`config.mk`:
```
export PLATFORM = ihp-sg13g2
export DESIGN_NAME = msx_wait_gen
export DESIGN_NICKNAME = d
export VERILOG_FILES = /design/src/rtl/msx_wait_gen.sv
export SDC_FILE = /design/constraint.sdc
export NUM_CORES = 1
export LEC_CHECK = 0
export BUFFER_PORTS_ARGS = -buffer_cell sg13g2_buf_4
export CORE_AREA = 20 20 83 86
export CTS_CLUSTER_DIAMETER = 120
export DETAILED_ROUTE_END_ITERATION = 8
export DIE_AREA = 0 0 103 106
export SYNTH_ARGS = -nofsm -noshare
export SYNTH_HDL_FRONTEND = slang
export SYNTH_SLANG_ARGS = --single-unit
```
`constraint.sdc`:
```
create_clock -name clk -period 1.1 [get_ports clk]
set_clock_uncertainty 0.1 [all_clocks]
set_input_delay 0.165 -clock clk [delete_from_list [all_inputs] [get_ports clk]]
set_output_delay 0.165 -clock clk [all_outputs]
set_load 0.01 [all_outputs]
```
`src/rtl/msx_wait_gen.sv`:
```
// Z80/MSX /WAIT generator: inserts a programmable burst of wait cycles per bus
// cycle (M1, I/O, memory), drives an external inverting tri-state buffer.
module msx_wait_gen #(
  parameter int unsigned M1_WAITS  = 1,
  parameter int unsigned IO_WAITS  = 2,
  parameter int unsigned MEM_WAITS = 0
) (
  input  logic clk,
  input  logic rst,
  input  logic nm1,
  input  logic nmreq,
  input  logic niorq,
  input  logic en,
  output logic wait_a,
  output logic wait_noe,
  output logic busy
);

  // state | meaning
  // IDLE  | no bus cycle being serviced, start conditions evaluated
  // WAIT  | wait_a asserted, counter running down
  // HOLD  | burst done (or none needed); waiting for all strobes to release
  localparam logic [1:0] IDLE = 2'd0;
  localparam logic [1:0] WAIT = 2'd1;
  localparam logic [1:0] HOLD = 2'd2;

  logic [1:0] state_q, state_d;
  logic [2:0] cnt_q, cnt_d;
  logic       wait_q, wait_d;
  logic       all_hi;
  logic       start;
  logic [2:0] n_sel;

  assign all_hi = nm1 & nmreq & niorq;

  // Start decode in priority order; INTA starts a zero-length "burst" so it
  // still parks in HOLD until the strobes release.
  always_comb begin
    start = 1'b1;
    n_sel = 3'd0;
    if (!nm1 && !nmreq)       n_sel = 3'(M1_WAITS);
    else if (!niorq && nm1)   n_sel = 3'(IO_WAITS);
    else if (!nmreq && nm1)   n_sel = 3'(MEM_WAITS);
    else if (!niorq && !nm1)  n_sel = 3'd0;
    else                      start = 1'b0;
  end

  always_comb begin
    state_d = state_q;
    cnt_d   = cnt_q;
    wait_d  = wait_q;
    case (state_q)
      IDLE: begin
        if (en && start) begin
          if (n_sel != 3'd0) begin
            state_d = WAIT;
            cnt_d   = n_sel - 3'd1;
            wait_d  = 1'b1;
          end else begin
            state_d = HOLD;
          end
        end
      end
      WAIT: begin
        if (all_hi) begin
          state_d = IDLE;
          cnt_d   = 3'd0;
          wait_d  = 1'b0;
        end else if (cnt_q == 3'd0) begin
          state_d = HOLD;
          wait_d  = 1'b0;
        end else begin
          cnt_d = cnt_q - 3'd1;
        end
      end
      HOLD: begin
        if (all_hi) state_d = IDLE;
      end
      default: begin
        state_d = IDLE;
        cnt_d   = 3'd0;
        wait_d  = 1'b0;
      end
    endcase
  end

  always_ff @(posedge clk or posedge rst) begin
    if (rst) begin
      state_q <= IDLE;
      cnt_q   <= 3'd0;
      wait_q  <= 1'b0;
    end else begin
      state_q <= state_d;
      cnt_q   <= cnt_d;
      wait_q  <= wait_d;
    end
  end

  assign wait_a   = wait_q;
  assign wait_noe = ~wait_q;
  assign busy     = (state_q != IDLE);

endmodule

```
# Word-level counts from Yosys, hierarchy flattened

Cells that the tools add are included.

Register bits: 6
Input port bits: 6
Word-level logic and storage cells: 53

Equal/unequal tests: 7
$add $sub $neg: 2
Reductions and logical operators: 15
Multiplexer cells: 22
Bitwise operators: 4

Operators by type and width:

| cell                                                                   | number |
|---|---|
| 2-bit two-way mux                                                      | 7 |
| 3-bit two-way mux                                                      | 4 |
| 3-bit case mux with 3 select lines                                     | 1 |
| 1-bit two-way mux                                                      | 8 |
| 4-bit AND reduction                                                    | 2 |
| 2-bit != test (second input constant)                                  | 3 |
| 3-bit != test (second input constant)                                  | 2 |
| 2-bit case mux with 3 select lines                                     | 1 |
| 3-bit by 1-bit subtractor with 3-bit output (second input constant)    | 2 |
| 1-bit logical AND                                                      | 5 |
| 1-bit logical NOT                                                      | 3 |
| 3-bit logical NOT                                                      | 1 |
| 1-bit case mux with 3 select lines                                     | 1 |
| 3-bit AND reduction                                                    | 1 |
| 3-bit nonzero test                                                     | 1 |
| 1-bit bitwise AND                                                      | 2 |
| 2-bit by 1-bit equality test with 1-bit output (second input constant) | 1 |
| 2-bit equality test (second input constant)                            | 1 |
| 2-bit logical NOT                                                      | 1 |
| 1-bit NOT                                                              | 2 |
| 2-bit nonzero test                                                     | 1 |

# Longest topological paths before layout

Gate-level depths: netlist of run 1.

Depth after elaboration: 9
Mapped depth: 4
Gate-level depth less buffers: 4

# Least setup slack after synthesis of run 1

No wires, ideal clock.

Path type: reg-to-reg
Start point: register state_q[0]
End point: register state_q[1]
Data required time: 0.880 ns
Setup slack: 0.219 ns
Data arrival time: 0.661 ns
Cell stages (with the launch flop): 5
Path buffers: 0
Cells stage by stage: dfrbpq_1 -> or2_2 -> and3_1 -> o21ai_1 -> and4_1

Cells in the longest elaborated chain, start to end: 3
Elaborated cells between the ends (all ways): 8

RTL lines:

| element                                                                | line | source |
|---|---|---|
| start: declaration                                                     | 27   | `logic [1:0] state_q, state_d;` |
| start signal: assignment                                               | 93   | `state_q <= state_d;` |
| 2-bit by 1-bit equality test with 1-bit output (tied with other cells) | 52   | `case (state_q)` |
| 3-bit != test (no source line) / 2-bit != test (equally long branches) | --   |  |
| 3-bit AND reduction (no source line)                                   | --   |  |

Several ways; a longest one is shown, not always the timed one.
A chain may end at the register's enable or synchronous reset.

# Final worst setup path of run 1

Same ends and word-level chain as after synthesis.

==> run_summary.xml, run 1 <==
<?xml version="1.0" encoding="UTF-8"?>
<metrics>
  <group name="power">
    <metric name="net-switching-power" unit="uW">194</metric>
    <metric name="power_switching_share" unit="%">25.3</metric>
    <metric name="report.power.total" unit="uW">765</metric>
    <metric name="pwr-share-seq" unit="%">54.4</metric>
    <metric name="pwr_density_cell" unit="mW/mm2">989</metric>
    <metric name="pint" unit="uW">571</metric>
    <metric name="cellLeakagePower" unit="uW">0.191</metric>
    <metric name="vdd_ir_drop_max" unit="V">0.00667</metric>
    <metric name="pwr-share-comb" unit="%">32.4</metric>
    <metric name="clock_power_share" unit="%">13.2</metric>
  </group>
  <group name="timing">
    <metric name="setup-tns-final" unit="ps">0</metric>
    <metric name="final.period_utilization" unit="%">88.6</metric>
    <metric name="report.final.setup_viol" unit="">0</metric>
    <metric name="final-hold-violation-count" unit="">0</metric>
    <metric name="final.min_clock_period" unit="ps">974</metric>
    <metric name="fin_worst_hold_slack" unit="ps">190</metric>
    <metric name="rsz0062_at_grt" unit="">no</metric>
    <metric name="postLayoutSetupSlackWorst" unit="ps">126</metric>
    <metric name="fanout_violations" unit="">0</metric>
    <metric name="report.final.slew_viol_count" unit="">0</metric>
    <metric name="timing_worst_slew_pin_value" unit="ps">161</metric>
    <metric name="fmax" unit="MHz">1030</metric>
    <metric name="timing.max_slew.rel_slack" unit="%">93.6</metric>
  </group>
  <group name="worst_setup_path">
    <metric name="type_of_the_worst_setup_path" unit="">register to register</metric>
    <metric name="critical_path.cell_chain" unit="">or2_2 &gt; and3_1 &gt; o21ai_1 &gt; and4_1</metric>
    <metric name="crit_arrival" unit="ps">900</metric>
    <metric name="gate_family_responsible_for_the_most_delay_along_the_worst_path" unit="">simple AND/OR/NAND/NOR gates</metric>
    <metric name="timing.critical_path.buf_inv" unit="">0</metric>
    <metric name="slowest_stage" unit="">sg13g2_dfrbpq_1</metric>
    <metric name="worst-endpoint-required" unit="ps">1020</metric>
    <metric name="critical_path.max_fanout" unit="">6</metric>
    <metric name="start_kind" unit="">register</metric>
    <metric name="critical-path-max-stage-delay" unit="ps">220</metric>
    <metric name="worst_setup_path_end_kind" unit="">register</metric>
    <metric name="r2r_setup_slack" unit="ps">130</metric>
  </group>
  <group name="global_routing">
    <metric name="grt_start_max_net_pins" unit="">7</metric>
    <metric name="first_pass_grt_wire_length" unit="mm">2.02</metric>
    <metric name="busiest_layer" unit="">Metal2</metric>
    <metric name="global_route.usage.metal4" unit="%">0</metric>
    <metric name="grt_antenna_before_repair" unit="">0</metric>
    <metric name="first_global_vias" unit="">338</metric>
    <metric name="globalRoute.totalOverflow" unit="">0</metric>
    <metric name="grt_util_metal3" unit="%">3.16</metric>
    <metric name="use_metal2" unit="%">4.09</metric>
    <metric name="grt.total_usage" unit="%">1.78</metric>
  </group>
  <group name="detailed_routing">
    <metric name="metal2Wirelength" unit="um">641</metric>
    <metric name="drt_wl_total" unit="mm">1.20</metric>
    <metric name="drc_violations_left" unit="">0</metric>
    <metric name="drt-wirelength-per-cell" unit="um">22.2</metric>
    <metric name="dr_pass1_iterations" unit="">6</metric>
    <metric name="dr_total_vias" unit="">311</metric>
    <metric name="final_antenna_net_count" unit="">0</metric>
    <metric name="drt_iter0_drc" unit="">25</metric>
    <metric name="route.detailed.vias_per_inst" unit="">5.76</metric>
    <metric name="metal3_wirelength" unit="um">522</metric>
    <metric name="detailroute.wirelength.metal4" unit="um">34</metric>
  </group>
  <group name="layout">
    <metric name="nets" unit="">62</metric>
    <metric name="filler_cell_count" unit="">272</metric>
    <metric name="layout_common_cells" unit="">8 x sg13g2_buf_4, 6 x sg13g2_dfrbpq_1, 5 x sg13g2_inv_1, 5 x sg13g2_o21ai_1, 5 x sg13g2_nand2_1</metric>
    <metric name="layout.core_utilization" unit="%">20.5</metric>
    <metric name="antenna_cells_inserted" unit="">0</metric>
    <metric name="layout_commonest_cell" unit="">sg13g2_buf_4</metric>
    <metric name="areaGrowthSynthToFinish" unit="%">22.8</metric>
    <metric name="drive_above_1_share" unit="%">22.2</metric>
  </group>
  <group name="yosys">
    <metric name="mappedNetlistNets" unit="">49</metric>
    <metric name="cells_after_synthesis" unit="">43</metric>
    <metric name="synth-warning-count" unit="">1</metric>
    <metric name="synth.yosys.seq_area_share" unit="%">46.7</metric>
    <metric name="synth_area" unit="um2">630</metric>
    <metric name="ys_ff_latch" unit="">6</metric>
    <metric name="average_footprint_of_a_synthesized_cell" unit="um2">14.6</metric>
    <metric name="synth_cell_type_count" unit="">17</metric>
  </group>
  <group name="clock_tree">
    <metric name="numCtsBuffers" unit="">3</metric>
    <metric name="cts_tree" unit="">built</metric>
    <metric name="worstSkewPairLatency" unit="ps">140</metric>
    <metric name="ctsRootBufferMaster" unit="">sg13g2_buf_2</metric>
    <metric name="cts-resized-gates" unit="">0</metric>
    <metric name="postCtsHoldBufs" unit="">0</metric>
    <metric name="clock_sink_count" unit="">6</metric>
    <metric name="cts_max_path_buffers" unit="">2</metric>
    <metric name="htree_levels" unit="">1</metric>
    <metric name="clk_pin_slew_worst_paths" unit="ps">40</metric>
    <metric name="post-cts-setup-buffer-count" unit="">0</metric>
  </group>
  <group name="flow_run">
    <metric name="max-cap-violations" unit="">0</metric>
  </group>
  <group name="placement">
    <metric name="routabilityCongestion" unit="">0.487</metric>
    <metric name="pre_cts_slack" unit="ps">133</metric>
    <metric name="dp.final_hpwl" unit="um">989</metric>
    <metric name="place.port_buffers" unit="">8</metric>
  </group>
  <group name="floorplanning">
    <metric name="dieWidth" unit="um">103</metric>
    <metric name="dieArea" unit="mm2">0.0109</metric>
    <metric name="area_of_the_core" unit="mm2">0.00377</metric>
    <metric name="io-pin-count" unit="">9</metric>
    <metric name="nWellTaps" unit="">0</metric>
    <metric name="initial_utilization" unit="%">16.7</metric>
    <metric name="die_h" unit="um">106</metric>
    <metric name="num_rows" unit="">16</metric>
  </group>
  <group name="run_status">
    <metric name="status" unit="">finished, final reports clean</metric>
  </group>
  <group name="worst_hold_path">
    <metric name="hold_path.class" unit="">input port to register</metric>
  </group>
</metrics>
==> per-layer routing <==
layer / part of all wire, % / up-vias
Metal1: - / 171
Metal2: 54 / 132
Metal3: 44 / 8
Metal4: 2.8 / 0
Metal5: 0 / -
==> power by group through the flow <==
stage / Clock, uW / Sequential [uW] / Combinational (uW)
2_1_floorplan: 0 / 413 / 141
3_3_place_gp: 0 / 417 / 248
3_5_place_dp: 0 / 420 / 251
4_1_cts: 104 / 416 / 253
5_1_grt: 117 / 423 / 282
6_report: 101 / 416 / 248
==> worst paths after layout <==
check	startpoint	endpoint	depth (start not counted)
min in group asynchronous	rst	cnt_q[2]	2
max in group asynchronous	rst	wait_a	2
max reg2reg	state_q[0]	state_q[1]	4
min	nm1	state_q[1]	3
max	state_q[0]	state_q[1]	4
min reg2reg	cnt_q[2]	cnt_q[2]	1
==> cell type report <==
class / instances / area (um2) / share of cell area (%)
clock buffers: 3 / 27.2 / 3.52
inverters: 5 / 27.2 / 3.52
multi-input cells: 32 / 308 / 39.9
flip-flops and latches: 6 / 294 / 38.0
repair buffers: 8 / 116 / 15.0
==> cells by family after synthesis <==
group	synth area share, %
AOI/OAI and AO/OA	17.6
buffers and inverters	4.32
DFF	46.7
muxes	2.88
and+or+nand+nor	28.5
==> state kept, by name, indices dropped and copies added (netlist names) <==
| signal | flops |
|---|---|
| wait_a | 1 |
| state_q | 2 |
| cnt_q | 3 |
==> worst register-to-register path: stages, from the launching register on <==
cell	delay, ps
sg13g2_dfrbpq_1	220
sg13g2_or2_2	170
sg13g2_and3_1	90
sg13g2_o21ai_1	100
sg13g2_and4_1	170
==> stage by stage <==
stage               cells  area (um2)
detailed placement     51         746
global placement       51         746
CTS                    54         773
global route           54         773
finish                 54         773
floorplan              43         630
==> Yosys cell counts <==
library cell / number / share of area (%)
sg13g2_dfrbpq_1: 6 / 47
sg13g2_inv_1: 5 / 4.3
sg13g2_nand2_1: 5 / 5.8
sg13g2_o21ai_1: 5 / 7.2
sg13g2_nor2_1: 4 / 4.6
sg13g2_nand2b_1: 3 / 4.3
sg13g2_a21o_1: 2 / 4.0
sg13g2_a21oi_1: 2 / 2.9
sg13g2_a22oi_1: 2 / 3.4
sg13g2_or2_1: 2 / 2.9
sg13g2_and2_1: 1 / 1.4
sg13g2_and3_1: 1 / 2.0
sg13g2_and4_1: 1 / 2.3
sg13g2_mux2_1: 1 / 2.9
sg13g2_nand3_1: 1 / 1.4
sg13g2_nand3b_1: 1 / 2.0
sg13g2_or2_2: 1 / 1.7
No activity file was read; power rests on OpenSTA's default activity.
==> run 2, diff against run 1 <==
- CORE_AREA: 20 20 83 86 -> 30 30 93 96
- DIE_AREA: 0 0 103 106 -> 0 0 123 126
==> run 2 against run 1 <==
Net effect: die area rose by 42%; first-iteration DRC count rose by 60%; via count fell by 3.2%; power decreased by 0.84%; sequential power is essentially flat; core utilization decreased by 1.2 points; cell count stayed put; global-route usage fell by 0.51 points; fmax is 3.2% higher; register-to-register slack improved by 30 ps; critical path depth unchanged; worst setup slack improved by 30 ps.
==> run_summary.xml, run 2 (synthesized netlist as in run 1, its figures left out) <==
<?xml version="1.0" encoding="UTF-8"?>
<metrics>
  <group name="floorplanning">
    <metric name="nWellTaps" unit="">0</metric>
    <metric name="initial_utilization" unit="%">15.7</metric>
    <metric name="dieArea" unit="mm2">0.0155</metric>
    <metric name="num_rows" unit="">17</metric>
    <metric name="die_h" unit="um">126</metric>
    <metric name="area_of_the_core" unit="mm2">0.00401</metric>
    <metric name="dieWidth" unit="um">123</metric>
    <metric name="io-pin-count" unit="">9</metric>
  </group>
  <group name="worst_hold_path">
    <metric name="hold_start" unit="">nm1</metric>
    <metric name="hold_path.class" unit="">input port to register</metric>
  </group>
  <group name="clock_tree">
    <metric name="clk_pin_slew_worst_paths" unit="ps">40</metric>
    <metric name="post-cts-setup-buffer-count" unit="">0</metric>
    <metric name="cts_max_path_buffers" unit="">2</metric>
    <metric name="worstSkewPairLatency" unit="ps">140</metric>
    <metric name="htree_levels" unit="">1</metric>
    <metric name="clock_sink_count" unit="">6</metric>
    <metric name="ctsRootBufferMaster" unit="">sg13g2_buf_2</metric>
    <metric name="cts_tree" unit="">built</metric>
    <metric name="cts-resized-gates" unit="">0</metric>
    <metric name="numCtsBuffers" unit="">3</metric>
    <metric name="postCtsHoldBufs" unit="">0</metric>
  </group>
  <group name="power">
    <metric name="pwr_density_cell" unit="mW/mm2">981</metric>
    <metric name="net-switching-power" unit="uW">187</metric>
    <metric name="power_switching_share" unit="%">24.7</metric>
    <metric name="vdd_ir_drop_max" unit="V">0.00493</metric>
    <metric name="clock_power_share" unit="%">12.9</metric>
    <metric name="pwr-share-comb" unit="%">32.4</metric>
    <metric name="pwr-share-seq" unit="%">54.7</metric>
    <metric name="cellLeakagePower" unit="uW">0.204</metric>
    <metric name="pint" unit="uW">571</metric>
  </group>
  <group name="timing">
    <metric name="timing.max_slew.rel_slack" unit="%">93.9</metric>
    <metric name="final.min_clock_period" unit="ps">944</metric>
    <metric name="setup-tns-final" unit="ps">0</metric>
    <metric name="final-hold-violation-count" unit="">0</metric>
    <metric name="report.final.slew_viol_count" unit="">0</metric>
    <metric name="fmax" unit="MHz">1060</metric>
    <metric name="report.final.setup_viol" unit="">0</metric>
    <metric name="final.period_utilization" unit="%">85.8</metric>
    <metric name="timing_worst_slew_pin_value" unit="ps">154</metric>
    <metric name="rsz0062_at_grt" unit="">no</metric>
    <metric name="fanout_violations" unit="">0</metric>
  </group>
  <group name="detailed_routing">
    <metric name="final_antenna_net_count" unit="">0</metric>
    <metric name="drt_wl_total" unit="mm">1.22</metric>
    <metric name="drt_iter0_drc" unit="">40</metric>
    <metric name="drc_violations_left" unit="">0</metric>
    <metric name="route.detailed.vias_per_inst" unit="">5.57</metric>
    <metric name="dr_pass1_iterations" unit="">4</metric>
    <metric name="dr_total_vias" unit="">301</metric>
    <metric name="drt-wirelength-per-cell" unit="um">22.6</metric>
  </group>
  <group name="worst_setup_path">
    <metric name="start_kind" unit="">register</metric>
    <metric name="crit_arrival" unit="ps">870</metric>
    <metric name="critPathLaunch" unit="">state_q[0]</metric>
    <metric name="r2r-start" unit="">state_q[0]</metric>
    <metric name="worst_setup_path_end_kind" unit="">register</metric>
    <metric name="type_of_the_worst_setup_path" unit="">register to register</metric>
    <metric name="worst-endpoint-required" unit="ps">1030</metric>
    <metric name="critical_path.max_fanout" unit="">6</metric>
  </group>
  <group name="placement">
    <metric name="routabilityCongestion" unit="">0.464</metric>
    <metric name="dp.final_hpwl" unit="um">992</metric>
    <metric name="placed_cell_area" unit="um2">746</metric>
    <metric name="place.port_buffers" unit="">8</metric>
  </group>
  <group name="layout">
    <metric name="nets" unit="">62</metric>
    <metric name="drive_above_1_share" unit="%">22.2</metric>
    <metric name="final_cell_area" unit="um2">773</metric>
    <metric name="largest_register_ffs" unit="">3</metric>
    <metric name="antenna_cells_inserted" unit="">0</metric>
    <metric name="areaGrowthSynthToFinish" unit="%">22.8</metric>
    <metric name="largest-register" unit="">cnt_q</metric>
    <metric name="layout_common_cells" unit="">8 x sg13g2_buf_4, 6 x sg13g2_dfrbpq_1, 5 x sg13g2_inv_1, 5 x sg13g2_o21ai_1, 5 x sg13g2_nand2_1</metric>
    <metric name="layout_commonest_cell" unit="">sg13g2_buf_4</metric>
  </group>
  <group name="global_routing">
    <metric name="grt_start_max_net_pins" unit="">7</metric>
    <metric name="grt.total_usage" unit="%">1.28</metric>
    <metric name="globalRoute.totalOverflow" unit="">0</metric>
    <metric name="first_global_vias" unit="">324</metric>
    <metric name="grt_antenna_before_repair" unit="">0</metric>
    <metric name="first_pass_grt_wire_length" unit="mm">2.03</metric>
  </group>
  <group name="flow_run">
    <metric name="max-cap-violations" unit="">0</metric>
  </group>
  <group name="run_status">
    <metric name="status" unit="">finished, final reports clean</metric>
  </group>
</metrics>
## run 2: cell counts in the layout (fill, tap and decap cells not counted)
Identical to the previous run, type by type.
## run 2: through the flow
stage | worst slack, ps | hold WS (ps) | utilization (%) | power (uW) | cells
floorplan | 219 | 174 | - | 554 | 43
global placement | 159 | 199 | 18.6 | 670 | 51
detailed placement | 165 | 199 | 18.6 | 672 | 51
CTS | 152 | 159 | 19.3 | 771 | 54
global route | 96.6 | 168 | 19.3 | 809 | 54
finish | 156 | 161 | 19.3 | 758 | 54
## run 2: final timing paths
check                                   to  slack, ps  cells past startpoint
worst max register to register  state_q[1]        160                      4
max in group asynchronous         cnt_q[1]        640                      2
worst max-delay path            state_q[1]        160                      4
min in group asynchronous       state_q[1]        240                      2
worst min register to register    cnt_q[2]        210                      1
worst min-delay path            state_q[1]        160                      3
## run 2: metal layers
metal	routed length, um	GRT usage [%]
Metal2	746	3.23
Metal3	464	2.03
Metal5	0	0
Metal4	10	0
## run 2: power by group through the flow
stage / clock network, uW / registers, uW / logic (uW)
final: 97.9 / 414 / 246
after floorplan: 0 / 413 / 141
after CTS: 102 / 415 / 255
after detailed placement: 0 / 418 / 254
after global routing: 111 / 419 / 280
after global placement: 0 / 419 / 251
## run 2: worst max-delay path: stages, from the launching register on
cell,delay (ps)
sg13g2_dfrbpq_1,220
sg13g2_or2_2,170
sg13g2_and3_1,90
sg13g2_o21ai_1,90
sg13g2_and4_1,160
## run 2: area by class of cell
cell class / instances / area (um2)
clock buffer: 3 / 27.2
fill: 299 / 3240
inverter: 5 / 27.2
timing repair buffer: 8 / 116
multi-input combinational: 32 / 308
sequential: 6 / 294
==> run 3, diff against run 2 <==
- clock period: 1.1 -> 0.9 ns (I/O delays scaled with it)
==> run 3 against run 2 <==
Net effect: fmax up 7.2%; worst setup slack got worse by 140 ps; design area up 4.7%; wire length is 11% higher; via count is 7.0% higher; core utilization grew 0.91 points; die area stayed put; cell count increased by 7.4%; first-iteration DRC count down 30%; non-clock buffer count grew 4; largest cell class unchanged.
==> run_summary.xml, run 3 (synthesized netlist as in run 1, its figures left out) <==
<?xml version="1.0" encoding="UTF-8"?>
<metrics>
  <group name="layout">
    <metric name="filler_cell_count" unit="">299</metric>
    <metric name="final_cell_area" unit="um2">809</metric>
    <metric name="areaGrowthSynthToFinish" unit="%">28.5</metric>
    <metric name="largest_register_ffs" unit="">3</metric>
    <metric name="layout_commonest_cell" unit="">sg13g2_buf_4</metric>
    <metric name="largest-register" unit="">cnt_q</metric>
    <metric name="drive_above_1_share" unit="%">25.9</metric>
    <metric name="layout_common_cells" unit="">8 x sg13g2_buf_4, 5 x sg13g2_inv_1, 5 x sg13g2_o21ai_1, 5 x sg13g2_nand2_1</metric>
    <metric name="nets" unit="">66</metric>
    <metric name="antenna_cells_inserted" unit="">0</metric>
  </group>
  <group name="timing">
    <metric name="report.final.setup_viol" unit="">0</metric>
    <metric name="final.min_clock_period" unit="ps">881</metric>
    <metric name="postLayoutSetupSlackWorst" unit="ps">19.2</metric>
    <metric name="timing_worst_slew_pin_value" unit="ps">168</metric>
    <metric name="fanout_violations" unit="">0</metric>
    <metric name="report.final.slew_viol_count" unit="">0</metric>
    <metric name="final-hold-violation-count" unit="">0</metric>
    <metric name="final.period_utilization" unit="%">97.9</metric>
    <metric name="fmax" unit="MHz">1140</metric>
    <metric name="rsz0062_at_grt" unit="">yes</metric>
    <metric name="timing.max_slew.rel_slack" unit="%">93.3</metric>
  </group>
  <group name="power">
    <metric name="pint" unit="uW">726</metric>
    <metric name="vdd_ir_drop_max" unit="V">0.00279</metric>
    <metric name="pwr-share-seq" unit="%">52.5</metric>
    <metric name="cellLeakagePower" unit="uW">0.201</metric>
    <metric name="pwr_density_cell" unit="mW/mm2">1210</metric>
    <metric name="clock_power_share" unit="%">12.5</metric>
    <metric name="pwr-share-comb" unit="%">34.9</metric>
    <metric name="net-switching-power" unit="uW">250</metric>
    <metric name="report.power.total" unit="uW">977</metric>
    <metric name="power_switching_share" unit="%">25.6</metric>
  </group>
  <group name="global_routing">
    <metric name="first_pass_grt_wire_length" unit="mm">2.03</metric>
    <metric name="busiest_layer" unit="">Metal2</metric>
    <metric name="global_route.usage.metal4" unit="%">0</metric>
    <metric name="first_global_vias" unit="">339</metric>
    <metric name="grt_start_max_net_pins" unit="">7</metric>
    <metric name="grt_util_metal3" unit="%">2.05</metric>
    <metric name="grt_antenna_before_repair" unit="">0</metric>
    <metric name="grt.total_usage" unit="%">1.27</metric>
    <metric name="globalRoute.totalOverflow" unit="">0</metric>
    <metric name="use_metal2" unit="%">3.17</metric>
  </group>
  <group name="floorplanning">
    <metric name="io-pin-count" unit="">9</metric>
    <metric name="nWellTaps" unit="">0</metric>
    <metric name="dieArea" unit="mm2">0.0155</metric>
    <metric name="initial_utilization" unit="%">15.7</metric>
    <metric name="num_rows" unit="">17</metric>
    <metric name="area_of_the_core" unit="mm2">0.00401</metric>
    <metric name="die_h" unit="um">126</metric>
    <metric name="dieWidth" unit="um">123</metric>
  </group>
  <group name="detailed_routing">
    <metric name="metal3_wirelength" unit="um">504</metric>
    <metric name="metal2Wirelength" unit="um">842</metric>
    <metric name="drt_iter0_drc" unit="">28</metric>
    <metric name="detailroute.wirelength.metal4" unit="um">6</metric>
    <metric name="dr_total_vias" unit="">322</metric>
    <metric name="drt_wl_total" unit="mm">1.35</metric>
    <metric name="dr_pass1_iterations" unit="">2</metric>
    <metric name="drt-wirelength-per-cell" unit="um">23.3</metric>
    <metric name="drc_violations_left" unit="">0</metric>
    <metric name="final_antenna_net_count" unit="">0</metric>
    <metric name="route.detailed.vias_per_inst" unit="">5.55</metric>
  </group>
  <group name="worst_setup_path">
    <metric name="r2r_setup_slack" unit="ps">20</metric>
    <metric name="crit_arrival" unit="ps">810</metric>
    <metric name="r2r-start" unit="">state_q[1]</metric>
    <metric name="type_of_the_worst_setup_path" unit="">register to register</metric>
    <metric name="worst-r2r-cell-count" unit="">4</metric>
    <metric name="critical_path.reg2reg.endpoint" unit="">state_q[1]</metric>
    <metric name="critical_path.max_fanout" unit="">4</metric>
    <metric name="start_kind" unit="">register</metric>
    <metric name="critPathLaunch" unit="">state_q[1]</metric>
    <metric name="worst-endpoint-required" unit="ps">830</metric>
    <metric name="worst_setup_path_end_kind" unit="">register</metric>
  </group>
  <group name="worst_hold_path">
    <metric name="hold_start" unit="">nm1</metric>
    <metric name="holdPathEnd" unit="">state_q[1]</metric>
    <metric name="whs_path_depth" unit="">3</metric>
    <metric name="hold_path.class" unit="">input port to register</metric>
  </group>
  <group name="clock_tree">
    <metric name="numCtsBuffers" unit="">3</metric>
    <metric name="clock_sink_count" unit="">6</metric>
    <metric name="htree_levels" unit="">1</metric>
    <metric name="cts_tree" unit="">built</metric>
    <metric name="ctsRootBufferMaster" unit="">sg13g2_buf_2</metric>
    <metric name="worstSkewPairLatency" unit="ps">140</metric>
    <metric name="clk_pin_slew_worst_paths" unit="ps">40</metric>
    <metric name="postCtsHoldBufs" unit="">0</metric>
    <metric name="cts_max_path_buffers" unit="">2</metric>
  </group>
  <group name="placement">
    <metric name="pre_cts_slack" unit="ps">7.15</metric>
    <metric name="dp.final_hpwl" unit="mm">1.09</metric>
    <metric name="routabilityCongestion" unit="">0.462</metric>
    <metric name="placed_cell_area" unit="um2">760</metric>
    <metric name="place.port_buffers" unit="">8</metric>
  </group>
  <group name="flow_run">
    <metric name="max-cap-violations" unit="">0</metric>
  </group>
  <group name="run_status">
    <metric name="status" unit="">finished, final reports clean</metric>
  </group>
</metrics>
run 3: changes by cell type in the layout (fill, tap and decap cells not counted):
cell             before  now
sg13g2_dfrbpq_1       6    4
sg13g2_dfrbpq_2       0    2
sg13g2_nor2_1         4    3
sg13g2_buf_1          0    4
sg13g2_nor2_2         0    1
run 3: area by class of cell:
cell class | count | area (um2) | share of cell area (%)
sequential | 6 | 298 | 36.8
clock buffer | 3 | 27.2 | 3.36
timing repair buffer | 12 | 145 | 17.9
inverter | 5 | 27.2 | 3.36
multi-input combinational | 32 | 312 | 38.6
run 3: metrics by stage:
stage / hold slack [ps] / util, % / setup TNS [ps] / cells
5_1_grt: 118 / 20.2 / -22.4 / 58
4_1_cts: 119 / 19.7 / 0 / 56
6_report: 117 / 20.2 / 0 / 58
2_1_floorplan: 174 / - / 0 / 43
3_5_place_dp: 193 / 19.0 / 0 / 53
3_3_place_gp: 196 / 19.0 / 0 / 53
run 3: how the worst max path moves through the flow:
stage                  to  cells after the start  slack [ps]
2_1_floorplan  state_q[1]                      4          20
3_3_place_gp       wait_a                      5          20
3_5_place_dp   state_q[1]                      4           7
4_1_cts        state_q[1]                      4         0.3
5_1_grt        state_q[1]                      4         -20
6_report       state_q[1]                      4          20
run 3: repair_timing:
item	in CTS	in global routing
pin swaps	0	4
resized for setup	1	2
cloned	0	0
setup buffers	0	2
setup endpoints to repair	1	1
run 3: critical path: stages (launching register included):
cell and delay, ps:
sg13g2_dfrbpq_2 200, sg13g2_or2_2 150, sg13g2_and3_1 90, sg13g2_o21ai_1 90, sg13g2_and4_1 140
run 3: metal layers:
layer | part of all wire (%) | vias up
Metal3 | 37 | 2
Metal4 | 0.44 | 0
Metal5 | 0 | -
Metal2 | 62 | 141
Metal1 | - | 179
run 3: power by group through the flow:
| stage | logic [uW] | registers [uW] | clock network (uW) |
|---|---|---|---|
| after floorplan | 172 | 505 | 0 |
| after global placement | 318 | 505 | 0 |
| after detailed placement | 325 | 508 | 0 |
| after CTS | 327 | 508 | 129 |
| after global routing | 376 | 521 | 142 |
| final | 341 | 513 | 122 |
